===== src/rtl/openddr_cmd_queue_if.sv =====
// Request/command bus of the DDR command queue.
// master = AXI-side controller plus scheduler/PHY environment, slave = the queue.
interface openddr_cmd_queue_if #(
   parameter int ADDR_WIDTH = 40,
   parameter int ID_WIDTH   = 12,
   parameter int DEPTH      = 8
);
   localparam int CNT_W = $clog2(DEPTH) + 1;

   logic                  req_valid;
   logic                  req_ready;
   logic                  req_write;
   logic [ID_WIDTH-1:0]   req_id;
   logic [ADDR_WIDTH-1:0] req_addr;
   logic [7:0]            req_len;

   logic                  cmd_valid;
   logic                  cmd_ready;
   logic [2:0]            cmd_type;
   logic [2:0]            cmd_bank;
   logic [15:0]           cmd_row;
   logic [9:0]            cmd_col;
   logic [ID_WIDTH-1:0]   cmd_id;
   logic                  cmd_last;

   logic                  init_done;
   logic [CNT_W-1:0]      fifo_count;

   modport master (
      output req_valid, req_write, req_id, req_addr, req_len, cmd_ready, init_done,
      input  req_ready, cmd_valid, cmd_type, cmd_bank, cmd_row, cmd_col, cmd_id,
             cmd_last, fifo_count
   );

   modport slave (
      input  req_valid, req_write, req_id, req_addr, req_len, cmd_ready, init_done,
      output req_ready, cmd_valid, cmd_type, cmd_bank, cmd_row, cmd_col, cmd_id,
             cmd_last, fifo_count
   );
endinterface


===== src/rtl/openddr_cmd_queue.sv =====
// In-order DDR command queue: buffers burst requests and turns the head
// request into PRE/ACT/RD/WR commands using a per-bank open-row table.
//
// state  | meaning
// IDLE   | load head entry, then decide row hit / miss / closed bank
// PRE    | precharge presented for head bank (row miss)
// ACT    | activate presented for head bank/row
// XFER   | RD or WR beats presented, column counting up, cmd_last on final beat
module openddr_cmd_queue #(
   parameter int ADDR_WIDTH = 40,
   parameter int ID_WIDTH   = 12,
   parameter int DEPTH      = 8
) (
   input  logic                clk,
   input  logic                rst_n,
   openddr_cmd_queue_if.slave  bus
);
   localparam int PTR_W = $clog2(DEPTH);
   localparam int CNT_W = PTR_W + 1;

   localparam logic [2:0] T_NOP = 3'd0;
   localparam logic [2:0] T_ACT = 3'd1;
   localparam logic [2:0] T_RD  = 3'd2;
   localparam logic [2:0] T_WR  = 3'd3;
   localparam logic [2:0] T_PRE = 3'd4;

   typedef enum logic [1:0] {S_IDLE, S_PRE, S_ACT, S_XFER} state_t;

   // request storage keeps only the mapped address fields
   logic                r_mem_wr   [DEPTH];
   logic [ID_WIDTH-1:0] r_mem_id   [DEPTH];
   logic [2:0]          r_mem_bank [DEPTH];
   logic [15:0]         r_mem_row  [DEPTH];
   logic [9:0]          r_mem_col  [DEPTH];
   logic [7:0]          r_mem_len  [DEPTH];

   logic [PTR_W-1:0]    r_wr_ptr, r_rd_ptr;
   logic [CNT_W-1:0]    r_count;
   logic                r_live;

   state_t              r_state;
   logic                r_hd_ld;
   logic                r_hd_wr;
   logic [ID_WIDTH-1:0] r_hd_id;
   logic [2:0]          r_hd_bank;
   logic [15:0]         r_hd_row;
   logic [9:0]          r_hd_col;
   logic [7:0]          r_hd_len;
   logic [7:0]          r_beats;

   logic [7:0]          r_bank_open;
   logic [15:0]         r_bank_row [8];

   logic                r_cmd_valid;
   logic [2:0]          r_cmd_type;
   logic [2:0]          r_cmd_bank;
   logic [15:0]         r_cmd_row;
   logic [9:0]          r_cmd_col;
   logic [ID_WIDTH-1:0] r_cmd_id;
   logic                r_cmd_last;

   logic [ADDR_WIDTH-1:0] w_addr;
   logic                  w_unused_addr;
   logic                  w_push, w_pop;
   logic [2:0]            w_xfer_type;

   assign w_addr        = bus.req_addr;
   // only bits 31:3 carry the DRAM location; the rest are deliberately dropped
   assign w_unused_addr = ^w_addr;

   // r_live keeps req_ready low while reset is held
   assign bus.req_ready = r_live && (r_count < CNT_W'(DEPTH));
   assign w_push        = bus.req_valid && bus.req_ready;
   assign w_pop         = (r_state == S_XFER) && r_cmd_valid && bus.cmd_ready && r_cmd_last;
   assign w_xfer_type   = r_hd_wr ? T_WR : T_RD;

   assign bus.fifo_count = r_count;
   assign bus.cmd_valid  = r_cmd_valid;
   assign bus.cmd_type   = r_cmd_type;
   assign bus.cmd_bank   = r_cmd_bank;
   assign bus.cmd_row    = r_cmd_row;
   assign bus.cmd_col    = r_cmd_col;
   assign bus.cmd_id     = r_cmd_id;
   assign bus.cmd_last   = r_cmd_last;

   // FIFO pointers and occupancy; push and pop in one cycle cancel out
   always_ff @(posedge clk or negedge rst_n) begin
      if (!rst_n) begin
         r_wr_ptr <= '0;
         r_rd_ptr <= '0;
         r_count  <= '0;
         r_live   <= 1'b0;
      end else begin
         r_live <= 1'b1;
         if (w_push) r_wr_ptr <= r_wr_ptr + PTR_W'(1);
         if (w_pop)  r_rd_ptr <= r_rd_ptr + PTR_W'(1);
         if (w_push && !w_pop)      r_count <= r_count + CNT_W'(1);
         else if (w_pop && !w_push) r_count <= r_count - CNT_W'(1);
      end
   end

   // FIFO storage, address mapped on the way in
   always_ff @(posedge clk) begin
      if (w_push) begin
         r_mem_wr[r_wr_ptr]   <= bus.req_write;
         r_mem_id[r_wr_ptr]   <= bus.req_id;
         r_mem_bank[r_wr_ptr] <= w_addr[15:13];
         r_mem_row[r_wr_ptr]  <= w_addr[31:16];
         r_mem_col[r_wr_ptr]  <= w_addr[12:3];
         r_mem_len[r_wr_ptr]  <= bus.req_len;
      end
   end

   // issue FSM with registered command outputs and the open-row table
   always_ff @(posedge clk or negedge rst_n) begin
      if (!rst_n) begin
         r_state     <= S_IDLE;
         r_hd_ld     <= 1'b0;
         r_hd_wr     <= 1'b0;
         r_hd_id     <= '0;
         r_hd_bank   <= '0;
         r_hd_row    <= '0;
         r_hd_col    <= '0;
         r_hd_len    <= '0;
         r_beats     <= '0;
         r_bank_open <= '0;
         for (int i = 0; i < 8; i++) r_bank_row[i] <= '0;
         r_cmd_valid <= 1'b0;
         r_cmd_type  <= T_NOP;
         r_cmd_bank  <= '0;
         r_cmd_row   <= '0;
         r_cmd_col   <= '0;
         r_cmd_id    <= '0;
         r_cmd_last  <= 1'b0;
      end else begin
         case (r_state)
            S_IDLE: begin
               if (!r_hd_ld) begin
                  // registering the head first keeps the FIFO read off the decision path
                  if (r_count != '0) begin
                     r_hd_ld   <= 1'b1;
                     r_hd_wr   <= r_mem_wr[r_rd_ptr];
                     r_hd_id   <= r_mem_id[r_rd_ptr];
                     r_hd_bank <= r_mem_bank[r_rd_ptr];
                     r_hd_row  <= r_mem_row[r_rd_ptr];
                     r_hd_col  <= r_mem_col[r_rd_ptr];
                     r_hd_len  <= r_mem_len[r_rd_ptr];
                  end
               end else if (bus.init_done) begin
                  r_cmd_valid <= 1'b1;
                  r_cmd_bank  <= r_hd_bank;
                  r_cmd_row   <= r_hd_row;
                  r_cmd_col   <= r_hd_col;
                  r_cmd_id    <= r_hd_id;
                  r_beats     <= r_hd_len;
                  if (r_bank_open[r_hd_bank] && (r_bank_row[r_hd_bank] == r_hd_row)) begin
                     r_state    <= S_XFER;
                     r_cmd_type <= w_xfer_type;
                     r_cmd_last <= (r_hd_len == 8'd0);
                  end else if (r_bank_open[r_hd_bank]) begin
                     r_state    <= S_PRE;
                     r_cmd_type <= T_PRE;
                  end else begin
                     r_state    <= S_ACT;
                     r_cmd_type <= T_ACT;
                  end
               end
            end
            S_PRE: begin
               if (bus.cmd_ready) begin
                  r_bank_open[r_hd_bank] <= 1'b0;
                  r_state    <= S_ACT;
                  r_cmd_type <= T_ACT;
               end
            end
            S_ACT: begin
               if (bus.cmd_ready) begin
                  r_bank_open[r_hd_bank] <= 1'b1;
                  r_bank_row[r_hd_bank]  <= r_hd_row;
                  r_state    <= S_XFER;
                  r_cmd_type <= w_xfer_type;
                  r_cmd_last <= (r_hd_len == 8'd0);
               end
            end
            S_XFER: begin
               if (bus.cmd_ready) begin
                  if (r_cmd_last) begin
                     r_state     <= S_IDLE;
                     r_hd_ld     <= 1'b0;
                     r_cmd_valid <= 1'b0;
                     r_cmd_type  <= T_NOP;
                     r_cmd_bank  <= '0;
                     r_cmd_row   <= '0;
                     r_cmd_col   <= '0;
                     r_cmd_id    <= '0;
                     r_cmd_last  <= 1'b0;
                  end else begin
                     // column wraps 1023 -> 0 inside the same row
                     r_cmd_col  <= r_cmd_col + 10'd1;
                     r_beats    <= r_beats - 8'd1;
                     r_cmd_last <= (r_beats == 8'd1);
                  end
               end
            end
            default: r_state <= S_IDLE;
         endcase
      end
   end
endmodule


===== src/flat_wrapper.sv =====
// flat-port wrapper written by rule: the top's interface ports become plain ports
module openddr_cmd_queue_flat 
#(
   parameter int ADDR_WIDTH = 40,
   parameter int ID_WIDTH   = 12,
   parameter int DEPTH      = 8
)
  (clk, rst_n, bus_req_valid, bus_req_write, bus_req_id, bus_req_addr, bus_req_len, bus_cmd_ready, bus_init_done, bus_req_ready, bus_cmd_valid, bus_cmd_type, bus_cmd_bank, bus_cmd_row, bus_cmd_col, bus_cmd_id, bus_cmd_last, bus_fifo_count);
  openddr_cmd_queue_if #(.ADDR_WIDTH(ADDR_WIDTH), .ID_WIDTH(ID_WIDTH), .DEPTH(DEPTH)) bus_i ();
  input  logic clk;
  input  logic rst_n;
  input wire logic [$bits(bus_i.req_valid)-1:0] bus_req_valid;
  input wire logic [$bits(bus_i.req_write)-1:0] bus_req_write;
  input wire logic [$bits(bus_i.req_id)-1:0] bus_req_id;
  input wire logic [$bits(bus_i.req_addr)-1:0] bus_req_addr;
  input wire logic [$bits(bus_i.req_len)-1:0] bus_req_len;
  input wire logic [$bits(bus_i.cmd_ready)-1:0] bus_cmd_ready;
  input wire logic [$bits(bus_i.init_done)-1:0] bus_init_done;
  output wire logic [$bits(bus_i.req_ready)-1:0] bus_req_ready;
  output wire logic [$bits(bus_i.cmd_valid)-1:0] bus_cmd_valid;
  output wire logic [$bits(bus_i.cmd_type)-1:0] bus_cmd_type;
  output wire logic [$bits(bus_i.cmd_bank)-1:0] bus_cmd_bank;
  output wire logic [$bits(bus_i.cmd_row)-1:0] bus_cmd_row;
  output wire logic [$bits(bus_i.cmd_col)-1:0] bus_cmd_col;
  output wire logic [$bits(bus_i.cmd_id)-1:0] bus_cmd_id;
  output wire logic [$bits(bus_i.cmd_last)-1:0] bus_cmd_last;
  output wire logic [$bits(bus_i.fifo_count)-1:0] bus_fifo_count;
  assign bus_i.req_valid = bus_req_valid;
  assign bus_i.req_write = bus_req_write;
  assign bus_i.req_id = bus_req_id;
  assign bus_i.req_addr = bus_req_addr;
  assign bus_i.req_len = bus_req_len;
  assign bus_i.cmd_ready = bus_cmd_ready;
  assign bus_i.init_done = bus_init_done;
  assign bus_req_ready = bus_i.req_ready;
  assign bus_cmd_valid = bus_i.cmd_valid;
  assign bus_cmd_type = bus_i.cmd_type;
  assign bus_cmd_bank = bus_i.cmd_bank;
  assign bus_cmd_row = bus_i.cmd_row;
  assign bus_cmd_col = bus_i.cmd_col;
  assign bus_cmd_id = bus_i.cmd_id;
  assign bus_cmd_last = bus_i.cmd_last;
  assign bus_fifo_count = bus_i.fifo_count;
  openddr_cmd_queue #(.ADDR_WIDTH(ADDR_WIDTH), .ID_WIDTH(ID_WIDTH), .DEPTH(DEPTH)) u_core (.clk(clk), .rst_n(rst_n), .bus(bus_i));
endmodule

===== config.mk =====
export PLATFORM = ihp-sg13g2
export DESIGN_NAME = openddr_cmd_queue_flat
export DESIGN_NICKNAME = d
export VERILOG_FILES = /design/src/rtl/openddr_cmd_queue_if.sv /design/src/rtl/openddr_cmd_queue.sv /design/src/flat_wrapper.sv
export SDC_FILE = /design/constraint.sdc
export NUM_CORES = 1
export LEC_CHECK = 0
export CAP_MARGIN = 10
export CORE_ASPECT_RATIO = 0.75
export CORE_MARGIN = 35
export CORE_UTILIZATION = 40
export DETAILED_ROUTE_END_ITERATION = 16
export DONT_BUFFER_PORTS = 1
export GPL_ROUTABILITY_DRIVEN = 0
export PLACE_DENSITY = 0.65
export SYNTH_ARGS = -nofsm -noshare
export SYNTH_HDL_FRONTEND = slang
export SYNTH_SLANG_ARGS = --single-unit
export TNS_END_PERCENT = 30

===== constraint.sdc =====
create_clock -name clk -period 2.6 [get_ports clk]
set_clock_uncertainty 0.05 [all_clocks]
set_input_delay 0.52 -clock clk [delete_from_list [all_inputs] [get_ports clk]]
set_output_delay 0.52 -clock clk [all_outputs]
set_load 0.03 [all_outputs]

* Word level (Yosys, flattened, before mapping)
Memories as Yosys holds them, arrays and structs flattened. A register that Yosys moved wholly into a read port is not among the register bits. Index checks and enable logic that the tools add are counted.
Cells by class: bitwise logic cells 5, reductions and logical operators 34, $lt $le $gt $ge 5, add/subtract/negate cells 6, multiplexer cells 74, eq/ne operators 13
Operators with widths (number):
- 128-bit bitwise mux | 1
- 16-bit 2-to-1 mux | 7
- 16-bit binary-select mux with 3-bit select | 1
- 16-bit demux with 3-bit select | 1
- 12-bit 2-to-1 mux | 4
- 8-bit 2-to-1 mux | 6
- 10-bit 2-to-1 mux | 4
- 16-bit one-hot mux with 2 select lines | 1
- 8-bit one-hot mux with 2 select lines | 2
- 3-bit 2-to-1 mux | 10
- 12-bit one-hot mux with 2 select lines | 1
- 10-bit one-hot mux with 2 select lines | 1
- 1-bit 2-to-1 mux | 17
- 16-bit equality test | 1
- 2-bit 2-to-1 mux | 8
- 3-bit one-hot mux with 4 select lines | 1
- 6-bit AND reduction | 2
- 10-bit by 1-bit adder with 10-bit output, second input constant | 1
- 1-bit logical AND | 10
- 2-bit inequality test, second input constant | 5
- 5-bit AND reduction | 2
- 3-bit AND reduction | 3
- 8-bit bitwise AND | 1
- 8-bit by 1-bit equality test with 1-bit output, second input constant | 1
- other kinds (31) | 46
Word-level totals: output and inout bits 51, memories 6, logic and storage cells 166, register bits 204, memory bits (writable) 400
Memory list:
- u_core.r_mem_row | words 8, width 16, rd ports 1, clocked after memory_dff 1, write ports 1, line openddr_cmd_queue.sv:33 | logic [15:0] r_mem_row [DEPTH];
- u_core.r_mem_id | words 8, width 12, rd ports 1, clocked after memory_dff 1, write ports 1, line openddr_cmd_queue.sv:31 | logic [ID_WIDTH-1:0] r_mem_id [DEPTH];
- u_core.r_mem_col | words 8, width 10, rd ports 1, clocked after memory_dff 1, write ports 1, line openddr_cmd_queue.sv:34 | logic [9:0] r_mem_col [DEPTH];
- u_core.r_mem_len | words 8, width 8, rd ports 1, clocked after memory_dff 1, write ports 1, line openddr_cmd_queue.sv:35 | logic [7:0] r_mem_len [DEPTH];
- u_core.r_mem_bank | words 8, width 3, rd ports 1, clocked after memory_dff 1, write ports 1, line openddr_cmd_queue.sv:32 | logic [2:0] r_mem_bank [DEPTH];
- u_core.r_mem_wr | words 8, width 1, rd ports 1, clocked after memory_dff 1, write ports 1, line openddr_cmd_queue.sv:30 | logic r_mem_wr [DEPTH];

* Longest topological paths before layout
Gate-level depths: netlist of the first run.
depth in word-level cells 10, depth in mapped cells 12

* Least setup slack after synthesis of the first run
OpenSTA, ideal clock, no wires.
kind flip-flop to flip-flop, start point reg u_core.r_count[3], in the netlist u_core.bus.fifo_count[3], end point mem u_core.r_mem_bank[3][0], arrival 1.421 ns, stages on the path, launching flop included 10, library setup time 0.122 ns, slack 1.006 ns, period minus slack after synthesis 1.594 ns, cell sequence dfrbpq_1 > buf_2 > nor2b_1 > and2_1 > buf_2 > nand3_1 > nor2_1 > buf_2 > buf_4 > mux2_1
Between the ends: longest elaborated chain between the ends 5
Ends and longest elaborated chain:
- start: declaration | line openddr_cmd_queue.sv:38 | logic [CNT_W-1:0] r_count;
- start signal: assignment | line openddr_cmd_queue.sv:97 | if (w_push && !w_pop) r_count <= r_count + CNT_W'(1);
- start signal: assignment | line openddr_cmd_queue.sv:98 | else if (w_pop && !w_push) r_count <= r_count - CNT_W'(1);
- 4-bit less-than comparator | line openddr_cmd_queue.sv:72 | assign bus.req_ready = r_live && (r_count < CNT_W'(DEPTH));
- 1-bit logical AND | line openddr_cmd_queue.sv:72
- via bus_req_ready | line flat_wrapper.sv:19 | output wire logic [$bits(bus_i.req_ready)-1:0] bus_req_ready;
- 1-bit logical AND | line openddr_cmd_queue.sv:73 | assign w_push = bus.req_valid && bus.req_ready;
- 1-bit 2-to-1 mux | line openddr_cmd_queue.sv:104 | if (w_push) begin
- 1-bit 2-to-1 mux (not written as such) | line openddr_cmd_queue.sv:107 | r_mem_bank[r_wr_ptr] <= w_addr[15:13];
- end: declaration | line openddr_cmd_queue.sv:32
The timed path passes the listed nets, and every way through them passes these cells.

* Worst setup path in the final report of the first run
start point reg u_core.r_hd_bank[0] (read register of u_core.r_mem_bank), end point reg u_core.r_cmd_type[1], in the netlist u_core.bus.cmd_type[1]
Between the ends: longest elaborated chain between the ends 10
Ends and longest elaborated chain:
- start: declaration | line openddr_cmd_queue.sv:45 | logic [2:0] r_hd_bank;
- 3-bit inverter with 4-bit output (not written as such) | line openddr_cmd_queue.sv:156 | if (r_bank_open[r_hd_bank] && (r_bank_row[r_hd_bank] == r_hd_row)) begin
- 16-bit binary-select mux with 3-bit select | line openddr_cmd_queue.sv:156
- 16-bit 2-to-1 mux (not written as such) (2 in series) | line openddr_cmd_queue.sv:156
- 16-bit equality test | line openddr_cmd_queue.sv:156
- 1-bit logical AND (*) | line openddr_cmd_queue.sv:156
- 3-bit 2-to-1 mux (*) | line openddr_cmd_queue.sv:156
- 3-bit 2-to-1 mux (*) | line openddr_cmd_queue.sv:149 | end else if (bus.init_done) begin
- 3-bit 2-to-1 mux (*) | line openddr_cmd_queue.sv:138 | if (!r_hd_ld) begin
- 3-bit one-hot mux with 4 select lines (*) | line openddr_cmd_queue.sv:136 | case (r_state)
- end signal: assignment | line openddr_cmd_queue.sv:158 | r_cmd_type <= w_xfer_type;
- end signal: assignment | line openddr_cmd_queue.sv:181 | r_cmd_type <= w_xfer_type;
- end: declaration | line openddr_cmd_queue.sv:55 | logic [2:0] r_cmd_type;
Every way passes the cells marked *; elsewhere a longest branch is shown, timed or not. The select of a mux whose other input is x is not followed. A chain may end at the register's enable or synchronous reset.

==> results of run 1 <==
==> per-stage QoR <==
stage | hold slack, ns | instance area [sq um]
final | 0.237 | 62200
after detailed placement | 0.228 | 57100
after global placement | 0.226 | 57100
after global routing | 0.136 | 62200
after CTS | 0.169 | 62200
after floorplan | 0.213 | 57700
==> final timing paths <==
path                                     start                     end  slack, ns
max in group asynchronous                rst_n      u_core.r_hd_col[2]       1.70
max reg2reg                u_core.r_hd_bank[0]  u_core.bus.cmd_type[1]       0.31
min in group asynchronous                rst_n   u_core.r_bank_row[39]       0.29
min                          u_core.r_hd_id[6]       u_core.r_hd_id[6]       0.24
max                        u_core.r_hd_bank[0]  u_core.bus.cmd_type[1]       0.31
min reg2reg                  u_core.r_hd_id[6]       u_core.r_hd_id[6]       0.24
==> cell type report <==
class,instances,share of cell area
flip-flops and latches,654,0.515
clock inverters,1,0.000117
clock buffers,113,0.0824
inverters,43,0.00382
tie cells,401,0.0468
multi-input cells,1260,0.322
repair buffers,233,0.0299
==> registers in the layout (all words and copies together), names as in the netlist, 16 cells and up <==
name / cells
u_core.r_mem_col: 80
u_core.r_mem_id: 96
u_core.r_bank_row: 128
u_core.r_mem_bank: 24
u_core.bus.cmd_row: 16
u_core.r_hd_row: 16
u_core.r_mem_len: 64
u_core.r_mem_row: 128
==> power breakdown <==
part | internal, uW | switching (uW)
Clock | 6300 | 3080
Sequential | 17900 | 1660
Combinational | 4360 | 3250
==> cells in the mapped netlist <==
| cell | count |
|---|---|
| nand3_1 | 18 |
| and4_1 | 1 |
| nor2b_1 | 59 |
| a221oi_1 | 11 |
| xnor2_1 | 19 |
| nand2_1 | 77 |
| tiehi | 1 |
| nand2b_1 | 13 |
| nor3_1 | 13 |
| nand2_2 | 1 |
| inv_2 | 2 |
| a21oi_1 | 88 |
| mux4_1 | 108 |
| xor2_1 | 5 |
| o21ai_1 | 108 |
| inv_1 | 41 |
| nor3_2 | 4 |
| and2_1 | 24 |
| nor2_2 | 3 |
| a22oi_1 | 47 |
| nor4_2 | 4 |
| buf_1 | 136 |
| and3_2 | 1 |
| buf_8 | 16 |
| or2_1 | 2 |
| nor2_1 | 51 |
| buf_4 | 30 |
| nand4_1 | 4 |
| mux2_1 | 576 |
| or4_1 | 1 |
| buf_2 | 56 |
| nor4_1 | 10 |
| a21o_1 | 6 |
| dfrbpq_1 | 654 |
| buf_16 | 5 |
| or3_1 | 1 |
| and3_1 | 4 |
| nor2b_2 | 1 |
==> layer usage <==
metal | wire (um) | up-vias
Metal1 | - | 9086
Metal4 | 1410 | 0
Metal3 | 47200 | 246
Metal5 | 0 | -
Metal2 | 53200 | 8495
==> cells by family after synthesis <==
kind of cell / after synthesis
muxes: 684
DFF: 654
and+or+nand+nor: 292
buffers and inverters: 286
AOI/OAI and AO/OA: 260
xor gates and xnor gates: 24
other: 1
==> worst min-delay path, stage by stage, from the launching register on <==
cell      delay (ns)
dfrbpq_1        0.17
nand2_1         0.03
o21ai_1         0.04
==> results.cfg, run 1 <==
[clock_network]
cts_setup_buffers = 0
cts.sinks = 654
clkTransAtPathRegs_ns = 0.03
clkLatencyLatePin_ns = 0.35
clk_path_buf_depth = 3
cts_made_buffers = 99
ctsResizeCount = 0
cts_tree = built
cts_hold_buf = 0
ctsHtreeMaxLevel = 4
clockRootBuffer = buf_16

[flow_run]
maxCapViolCount = 0

[worst_hold_path]
hold_class = reg -> reg
whs_path_depth = 2

[outcome]
violations = fanout limit
outcome = finished with violations

[yosys]
yosysWarningCount = 1
synth.top_cell.area_share = 0.584
syn_inst = 2201
synth-compound-area-share = 0.0460
synth_area_sq_mm = 0.0548
ys_types = 38
synth_comb_area_leader = multiplexers
synthSimpleGateAreaFrac = 0.0468
synthTopCellsByArea = dfrbpq_1 58%, mux2_1 19%, mux4_1 7.5%
synth-seq-area-share = 0.584
synth_seq_cells = 654
yosysTopAreaCell = dfrbpq_1
syn_area_per_cell_sq_um = 24.9
synth_mux_area_frac = 0.266
synth-xor-area-share = 0.00635

[detailed_routing]
drc_errors = 0
drt_wl_total_um = 102000
drt_iter0_drc = 655
wl_per_cell_um = 37.7
first_pass_iters = 5
ant_nets = 0
viasPerCell = 6.59
vias = 17800

[layout]
most-common-layout-cells = 654 x dfrbpq_1, 576 x mux2_1, 401 x tiehi, 193 x buf_1, 113 x buf_16
fin_cells = 2705
n_fill_cell = 7357
n_antenna_cell = 0
area_growth_pct = 13.4
final_util = 0.458
ff_latch_area_sq_mm = 0.0320
final_common_cell = dfrbpq_1
drive_gt1_frac = 0.0628
multi_input_area_sq_mm = 0.0200
nets = 2758

[timing]
max_freq_ghz = 0.436
fin_tns_setup_ns = 0
rsz0062_at_grt = no
drv_fanout = 1
tightestPinTransition_ns = 0.719
report.final.slew_viol_count = 0
period_share = 0.882
hold_viol = 0
timing.final.ws_setup_ns = 0.308
post-route-min-period_ns = 2.29
slew_headroom = 0.713
setup_viol = 0

[global_route]
grt-ovfl-total = 0
grt_pass1_wl_um = 152000
metal3_usage = 0.115
grt_max_degree = 255
grt_use_metal4 = 0.0000842
antenna_found_initial = 0
grtUsageTotal = 0.0666
grt_pass1_vias = 19600
grt_use_metal2 = 0.155
grt-busiest-layer = Metal2

[critical_path]
path_buf_inv = 1
slowest_delay_ns = 0.34
path_delay_family = simple AND/OR/NAND/NOR gates
worst-path-max-fanout = 8
worst_ep_arrival_time_ns = 2.44
reg2reg_depth = 8
cp.required_ns = 2.75
start_kind = flop
crit_top_cell = nand4_1
critPathCaptureType = flop
worst_path_max_delay_cell = dfrbpq_1
crit_cells = 8
crit_type = reg -> reg
cp_cell_sequence = buf_1 -> mux2_1 -> mux4_1 -> xnor2_1 -> nand4_1 -> nor4_2 -> nand4_1 -> a221oi_1

[die]
die_y_um = 391
die_w_um = 497
io_pins = 117
start_util = 0.404
tap_cells = 0
row_count = 84
coreArea_sq_mm = 0.136
die_area_sq_mm = 0.194

[place]
dp_cells = 2591
pre_cts_slack_ns = 0.314
place_hpwl_um = 74900
portBuffers = 0

[power]
powerDensity_mw_per_mm2 = 587
vdd_drop_max_mv = 7.93
total_power_uw = 36500
leakage_uw = 5.03
Note: power is estimated with default switching activity, not from simulation.
==> run 2, diff against run 1 <==
- ABC_AREA: not set -> 1
==> results.cfg, run 2 <==
[global_route]
grt_pass1_vias = 24300
grt-ovfl-total = 0
grt_pass1_wl_um = 173000
grtUsageTotal = 0.0753
antenna_found_initial = 0
grt_max_degree = 255

[yosys]
synth_area_sq_mm = 0.0548
yosysTopAreaCell = dfrbpq_1
yosysWarningCount = 1
syn_inst = 3347
synth.top_cell.area_share = 0.584
ys_types = 33
yosysMostFrequentCell = nand2_1
yosys_most_used_dff = dfrbpq_1
synthTopCellsByCount = 801 x nand2_1, 690 x o21ai_1, 654 x dfrbpq_1, 270 x nand3_1, 177 x nand2b_1
synth-seq-area-share = 0.584
synth_seq_cells = 654
synthTopCellsByArea = dfrbpq_1 58%, o21ai_1 11%, nand2_1 11%
syn_area_per_cell_sq_um = 16.4

[timing]
fin_tns_setup_ns = 0
max_freq_ghz = 0.444
report.final.slew_viol_count = 0
setup_viol = 0
post-route-min-period_ns = 2.25
tightestPinTransition_ns = 0.973
slew_headroom = 0.612
rsz0062_at_grt = no
period_share = 0.866
hold_viol = 0
drv_fanout = 1

[die]
die_area_sq_mm = 0.194
coreArea_sq_mm = 0.136
io_pins = 117
row_count = 84
die_w_um = 498
start_util = 0.404
tap_cells = 0
die_y_um = 391

[critical_path]
worst_path_max_delay_cell = nor4_1
r2r_end = u_core.r_hd_col[2]
worstReg2RegStart = u_core.bus.fifo_count[0]
r2r_slack_ns = 0.35
reg2reg_depth = 8
path_buf_inv = 3
cp_cell_sequence = nor4_1 -> nand2b_1 -> nor2_1 -> buf_8 -> buf_1 -> buf_1 -> o21ai_1 -> o21ai_1
start_kind = flop
worst_ep_arrival_time_ns = 2.42
slowest_delay_ns = 0.82
critPathCaptureType = flop
cp.required_ns = 2.76
crit_type = reg -> reg
path_delay_family = simple AND/OR/NAND/NOR gates
worst-path-max-fanout = 8

[flow_run]
maxCapViolCount = 0

[worst_hold_path]
worstHoldEndpoint = u_core.r_mem_col[4][1]
hold_class = reg -> reg
worstHoldStart = u_core.r_mem_col[4][1]
whs_path_depth = 2

[layout]
multi_input_area_sq_mm = 0.0194
most-common-layout-cells = 801 x nand2_1, 690 x o21ai_1, 654 x dfrbpq_1, 401 x tiehi, 331 x buf_1
n_antenna_cell = 0
fin_cells = 3972
n_fill_cell = 7885
final_common_cell = nand2_1
drive_gt1_frac = 0.0569
nets = 4025
area_growth_pct = 15.3
final_util = 0.466
ff_latch_area_sq_mm = 0.0320
reg.largest.list = u_core.r_bank_row x128, u_core.r_mem_row x128, u_core.r_mem_id x96

[detailed_routing]
drt_iter0_drc = 1021
drc_errors = 0
viasPerCell = 5.91
drt_wl_total_um = 115000
first_pass_iters = 5
vias = 23500
ant_nets = 0
wl_per_cell_um = 29.0

[clock_network]
cts_tree = built
clockRootBuffer = buf_16
cts.sinks = 654
ctsHtreeMaxLevel = 4
ctsResizeCount = 0
cts_hold_buf = 0
cts_made_buffers = 99
clkLatencyLatePin_ns = 0.35
clkTransAtPathRegs_ns = 0.02
clk_path_buf_depth = 3
cts_setup_buffers = 0

[outcome]
outcome = finished with violations
violations = fanout limit

[place]
place_hpwl_um = 85900
portBuffers = 0
dp_cells = 3858

[power]
powerDensity_mw_per_mm2 = 579
total_power_uw = 36600
leakage_uw = 4.88
vdd_drop_max_mv = 8.71
run 2: report_power, final:
group	switching, uW	internal, uW
sequential	1730	18800
combinational	4180	2540
clock	3120	6300
run 2: kinds of logic (layout without fill, tap and decap cells):
| group | Yosys count | after routing | synth area share |
|---|---|---|---|
| compound gates | 835 | 835 | 0.141 |
| xor+xnor | 18 | 18 | 0.00476 |
| buf+inv | 427 | 652 | 0.0624 |
| flops | 654 | 654 | 0.584 |
| mux | 1 | 1 | 0.000331 |
| other cells | 1 | 401 | 0.000132 |
| simple gates | 1411 | 1411 | 0.207 |
run 2: cell type report:
type,instances,area share
flip-flops and latches,654,0.507
multi-input cells,2265,0.306
clock buffers,113,0.0810
tie cells,401,0.0460
repair buffers,365,0.0443
inverters,173,0.0157
clock inverters,1,0.000115
run 2: worst reg2reg max path, stage by stage, from the launching register on:
cell and delay [ns]:
dfrbpq_1 0.28, nor4_1 0.82, nand2b_1 0.23, nor2_1 0.08
buf_8 0.11, buf_1 0.20, buf_1 0.16, o21ai_1 0.12
o21ai_1 0.07
run 2: per-stage QoR:
stage	worst slack [ns]	hold slack (ns)	cell area [sq um]
after detailed placement	0.313	0.229	58100
after global routing	0.143	0.219	63300
final	0.348	0.233	63300
after CTS	0.287	0.228	63300
after floorplan	1.12	0.216	57800
after global placement	0.331	0.224	58100
run 2: how the worst max path moves through the flow:
stage                                   startpoint                  endpoint  slack [ns]  cells past startpoint
after floorplan                      bus_cmd_ready  u_core.bus.fifo_count[3]        1.12                     11
after global placement    u_core.bus.fifo_count[0]       u_core.r_hd_row[12]        0.33                      8
after detailed placement  u_core.bus.fifo_count[0]        u_core.r_hd_col[2]        0.31                      8
after CTS                 u_core.bus.fifo_count[0]        u_core.r_hd_col[2]        0.29                      8
after global routing      u_core.bus.fifo_count[0]        u_core.r_hd_col[2]        0.14                      8
final                     u_core.bus.fifo_count[0]        u_core.r_hd_col[2]        0.35                      8
run 2: routing by layer:
layer	global-route usage	routed length, um	vias to the layer above
Metal2	0.156	52900	10700
Metal5	0	11	-
Metal4	0.000379	1990	4
Metal3	0.145	60300	359
Metal1	-	-	12400
==> run 3, diff against run 2 <==
- CORE_UTILIZATION: 40 -> 53
- PLACE_DENSITY: 0.65 -> 0.8
==> results.cfg, run 3 (synthesized netlist as in run 2, its figures left out) <==
[detailed_routing]
drt_iter0_drc = 1424
ant_nets = 0
vias = 24200
viasPerCell = 6.12
first_pass_iters = 5
wl_per_cell_um = 28.2
wl_metal4_um = 3840
metal3WireLength_um = 53600
drc_errors = 0
drt_wl_total_um = 112000
wl_metal2_um = 54100

[timing]
tightestPinTransition_ns = 0.567
report.final.slew_viol_count = 0
setup_viol = 0
rsz0062_at_grt = no
max_freq_ghz = 0.446
drv_fanout = 1
fin_tns_setup_ns = 0
period_share = 0.863
slew_headroom = 0.774
hold_viol = 0
post-route-min-period_ns = 2.24

[layout]
n_fill_cell = 4925
area_growth_pct = 15.1
nets = 4016
n_antenna_cell = 0
drive_gt1_frac = 0.0558
design_area_sq_mm = 0.0631
most-common-layout-cells = 801 x nand2_1, 690 x o21ai_1, 654 x dfrbpq_1, 401 x tiehi, 327 x buf_1
reg.largest.list = u_core.r_bank_row x128, u_core.r_mem_row x128, u_core.r_mem_id x96
final_common_cell = nand2_1

[die]
die_y_um = 349
row_count = 72
tap_cells = 0
io_pins = 117
die_area_sq_mm = 0.154
start_util = 0.543
coreArea_sq_mm = 0.101
die_w_um = 441

[critical_path]
worst_ep_arrival_time_ns = 2.40
worst-path-max-fanout = 8
critPathCaptureType = flop
worstReg2RegStart = u_core.bus.fifo_count[3]
r2r_end = u_core.r_mem_row[1][6]
start_kind = flop
crit_type = reg -> reg
reg2reg_depth = 8
r2r_slack_ns = 0.36
cp.required_ns = 2.75

[clock_network]
ctsHtreeMaxLevel = 4
clkTransAtPathRegs_ns = 0.02
clkLatencyLatePin_ns = 0.34
clockRootBuffer = buf_16
cts_setup_buffers = 0
cts_made_buffers = 99
ctsResizeCount = 0
cts_tree = built
clk_path_buf_depth = 3
cts_hold_buf = 0
cts.sinks = 654

[power]
p_switching_uw = 8950
p_int_uw = 27600
swShare = 0.245
vdd_drop_max_mv = 26.9
pwr-share-seq = 0.561
powerDensity_mw_per_mm2 = 579
leakage_uw = 2.76
clkPwrFrac = 0.257
p_comb_frac = 0.183

[outcome]
outcome = finished with violations
violations = fanout limit

[global_route]
grt_max_degree = 255
grt_pass1_vias = 24200
grtUsageTotal = 0.0913
antenna_found_initial = 0
grt-ovfl-total = 0
grt_pass1_wl_um = 170000

[place]
place_hpwl_um = 81700
portBuffers = 0
placed_area_sq_mm = 0.0580

[worst_hold_path]
worstHoldEndpoint = u_core.r_mem_len[4][3]
worstHoldStart = u_core.r_mem_len[4][3]
hold_class = reg -> reg
whs_path_depth = 2

[flow_run]
maxCapViolCount = 0
[run 3: cell types whose count changed in the layout (fill, tap and decap cells not counted), sizes merged]
cell	change
buf	-9
[run 3: cell type report]
type	instances	area [sq um]	area share
Tie cell	401	2910	0.0461
Multi-Input combinational cell	2265	19400	0.307
Clock buffer	113	5130	0.0812
Sequential cell	654	32000	0.508
Inverter	173	992	0.0157
Timing Repair Buffer	356	2670	0.0423
Clock inverter	1	7.26	0.000115
[run 3: worst max-delay path by stage]
stage | start | end | slack (ns) | cells past startpoint
floorplan | bus_cmd_ready | u_core.bus.fifo_count[3] | 1.12 | 11
global placement | u_core.bus.fifo_count[3] | u_core.r_mem_id[5][8] | 0.47 | 9
detailed placement | u_core.bus.fifo_count[3] | u_core.r_mem_id[5][4] | 0.35 | 9
CTS | u_core.bus.fifo_count[3] | u_core.r_mem_row[1][6] | 0.32 | 8
global route | u_core.bus.fifo_count[3] | u_core.r_mem_row[1][6] | 0.1 | 8
finish | u_core.bus.fifo_count[3] | u_core.r_mem_row[1][6] | 0.36 | 8
[run 3: through the flow]
step	hold WS [ns]	total power, uW	setup WS, ns	instances	util
2_1_floorplan	0.216	25600	1.12	3747	-
3_3_place_gp	0.224	26800	0.471	3849	0.574
3_5_place_dp	0.229	27100	0.354	3849	0.574
4_1_cts	0.237	36500	0.323	3963	0.625
5_1_grt	0.244	38000	0.0993	3963	0.625
6_report	0.234	36500	0.356	3963	0.625
[run 3: power groups by stage]
stage | Sequential (uW) | Combinational, uW | Clock, uW
floorplan | 20100 | 5450 | 0
global placement | 20500 | 6240 | 0
detailed placement | 20600 | 6510 | 0
CTS | 20500 | 6600 | 9380
global route | 20800 | 7470 | 9730
finish | 20500 | 6680 | 9380
[run 3: routing by layer]
| metal | GRT usage | vias to the layer above | share of wire |
|---|---|---|---|
| Metal1 | - | 12400 | - |
| Metal2 | 0.206 | 11100 | 0.48 |
| Metal3 | 0.161 | 690 | 0.48 |
| Metal4 | 0.00126 | 12 | 0.034 |
| Metal5 | 0 | - | 0.00072 |
[run 3: critical path, stage by stage (launching register included)]
cell      delay (ns)
dfrbpq_1        0.27
nor2b_1         0.09
buf_1           0.19
nand2_1         0.30
nor2_1          0.25
nand2_1         0.39
buf_1           0.25
buf_1           0.18
o21ai_1         0.12
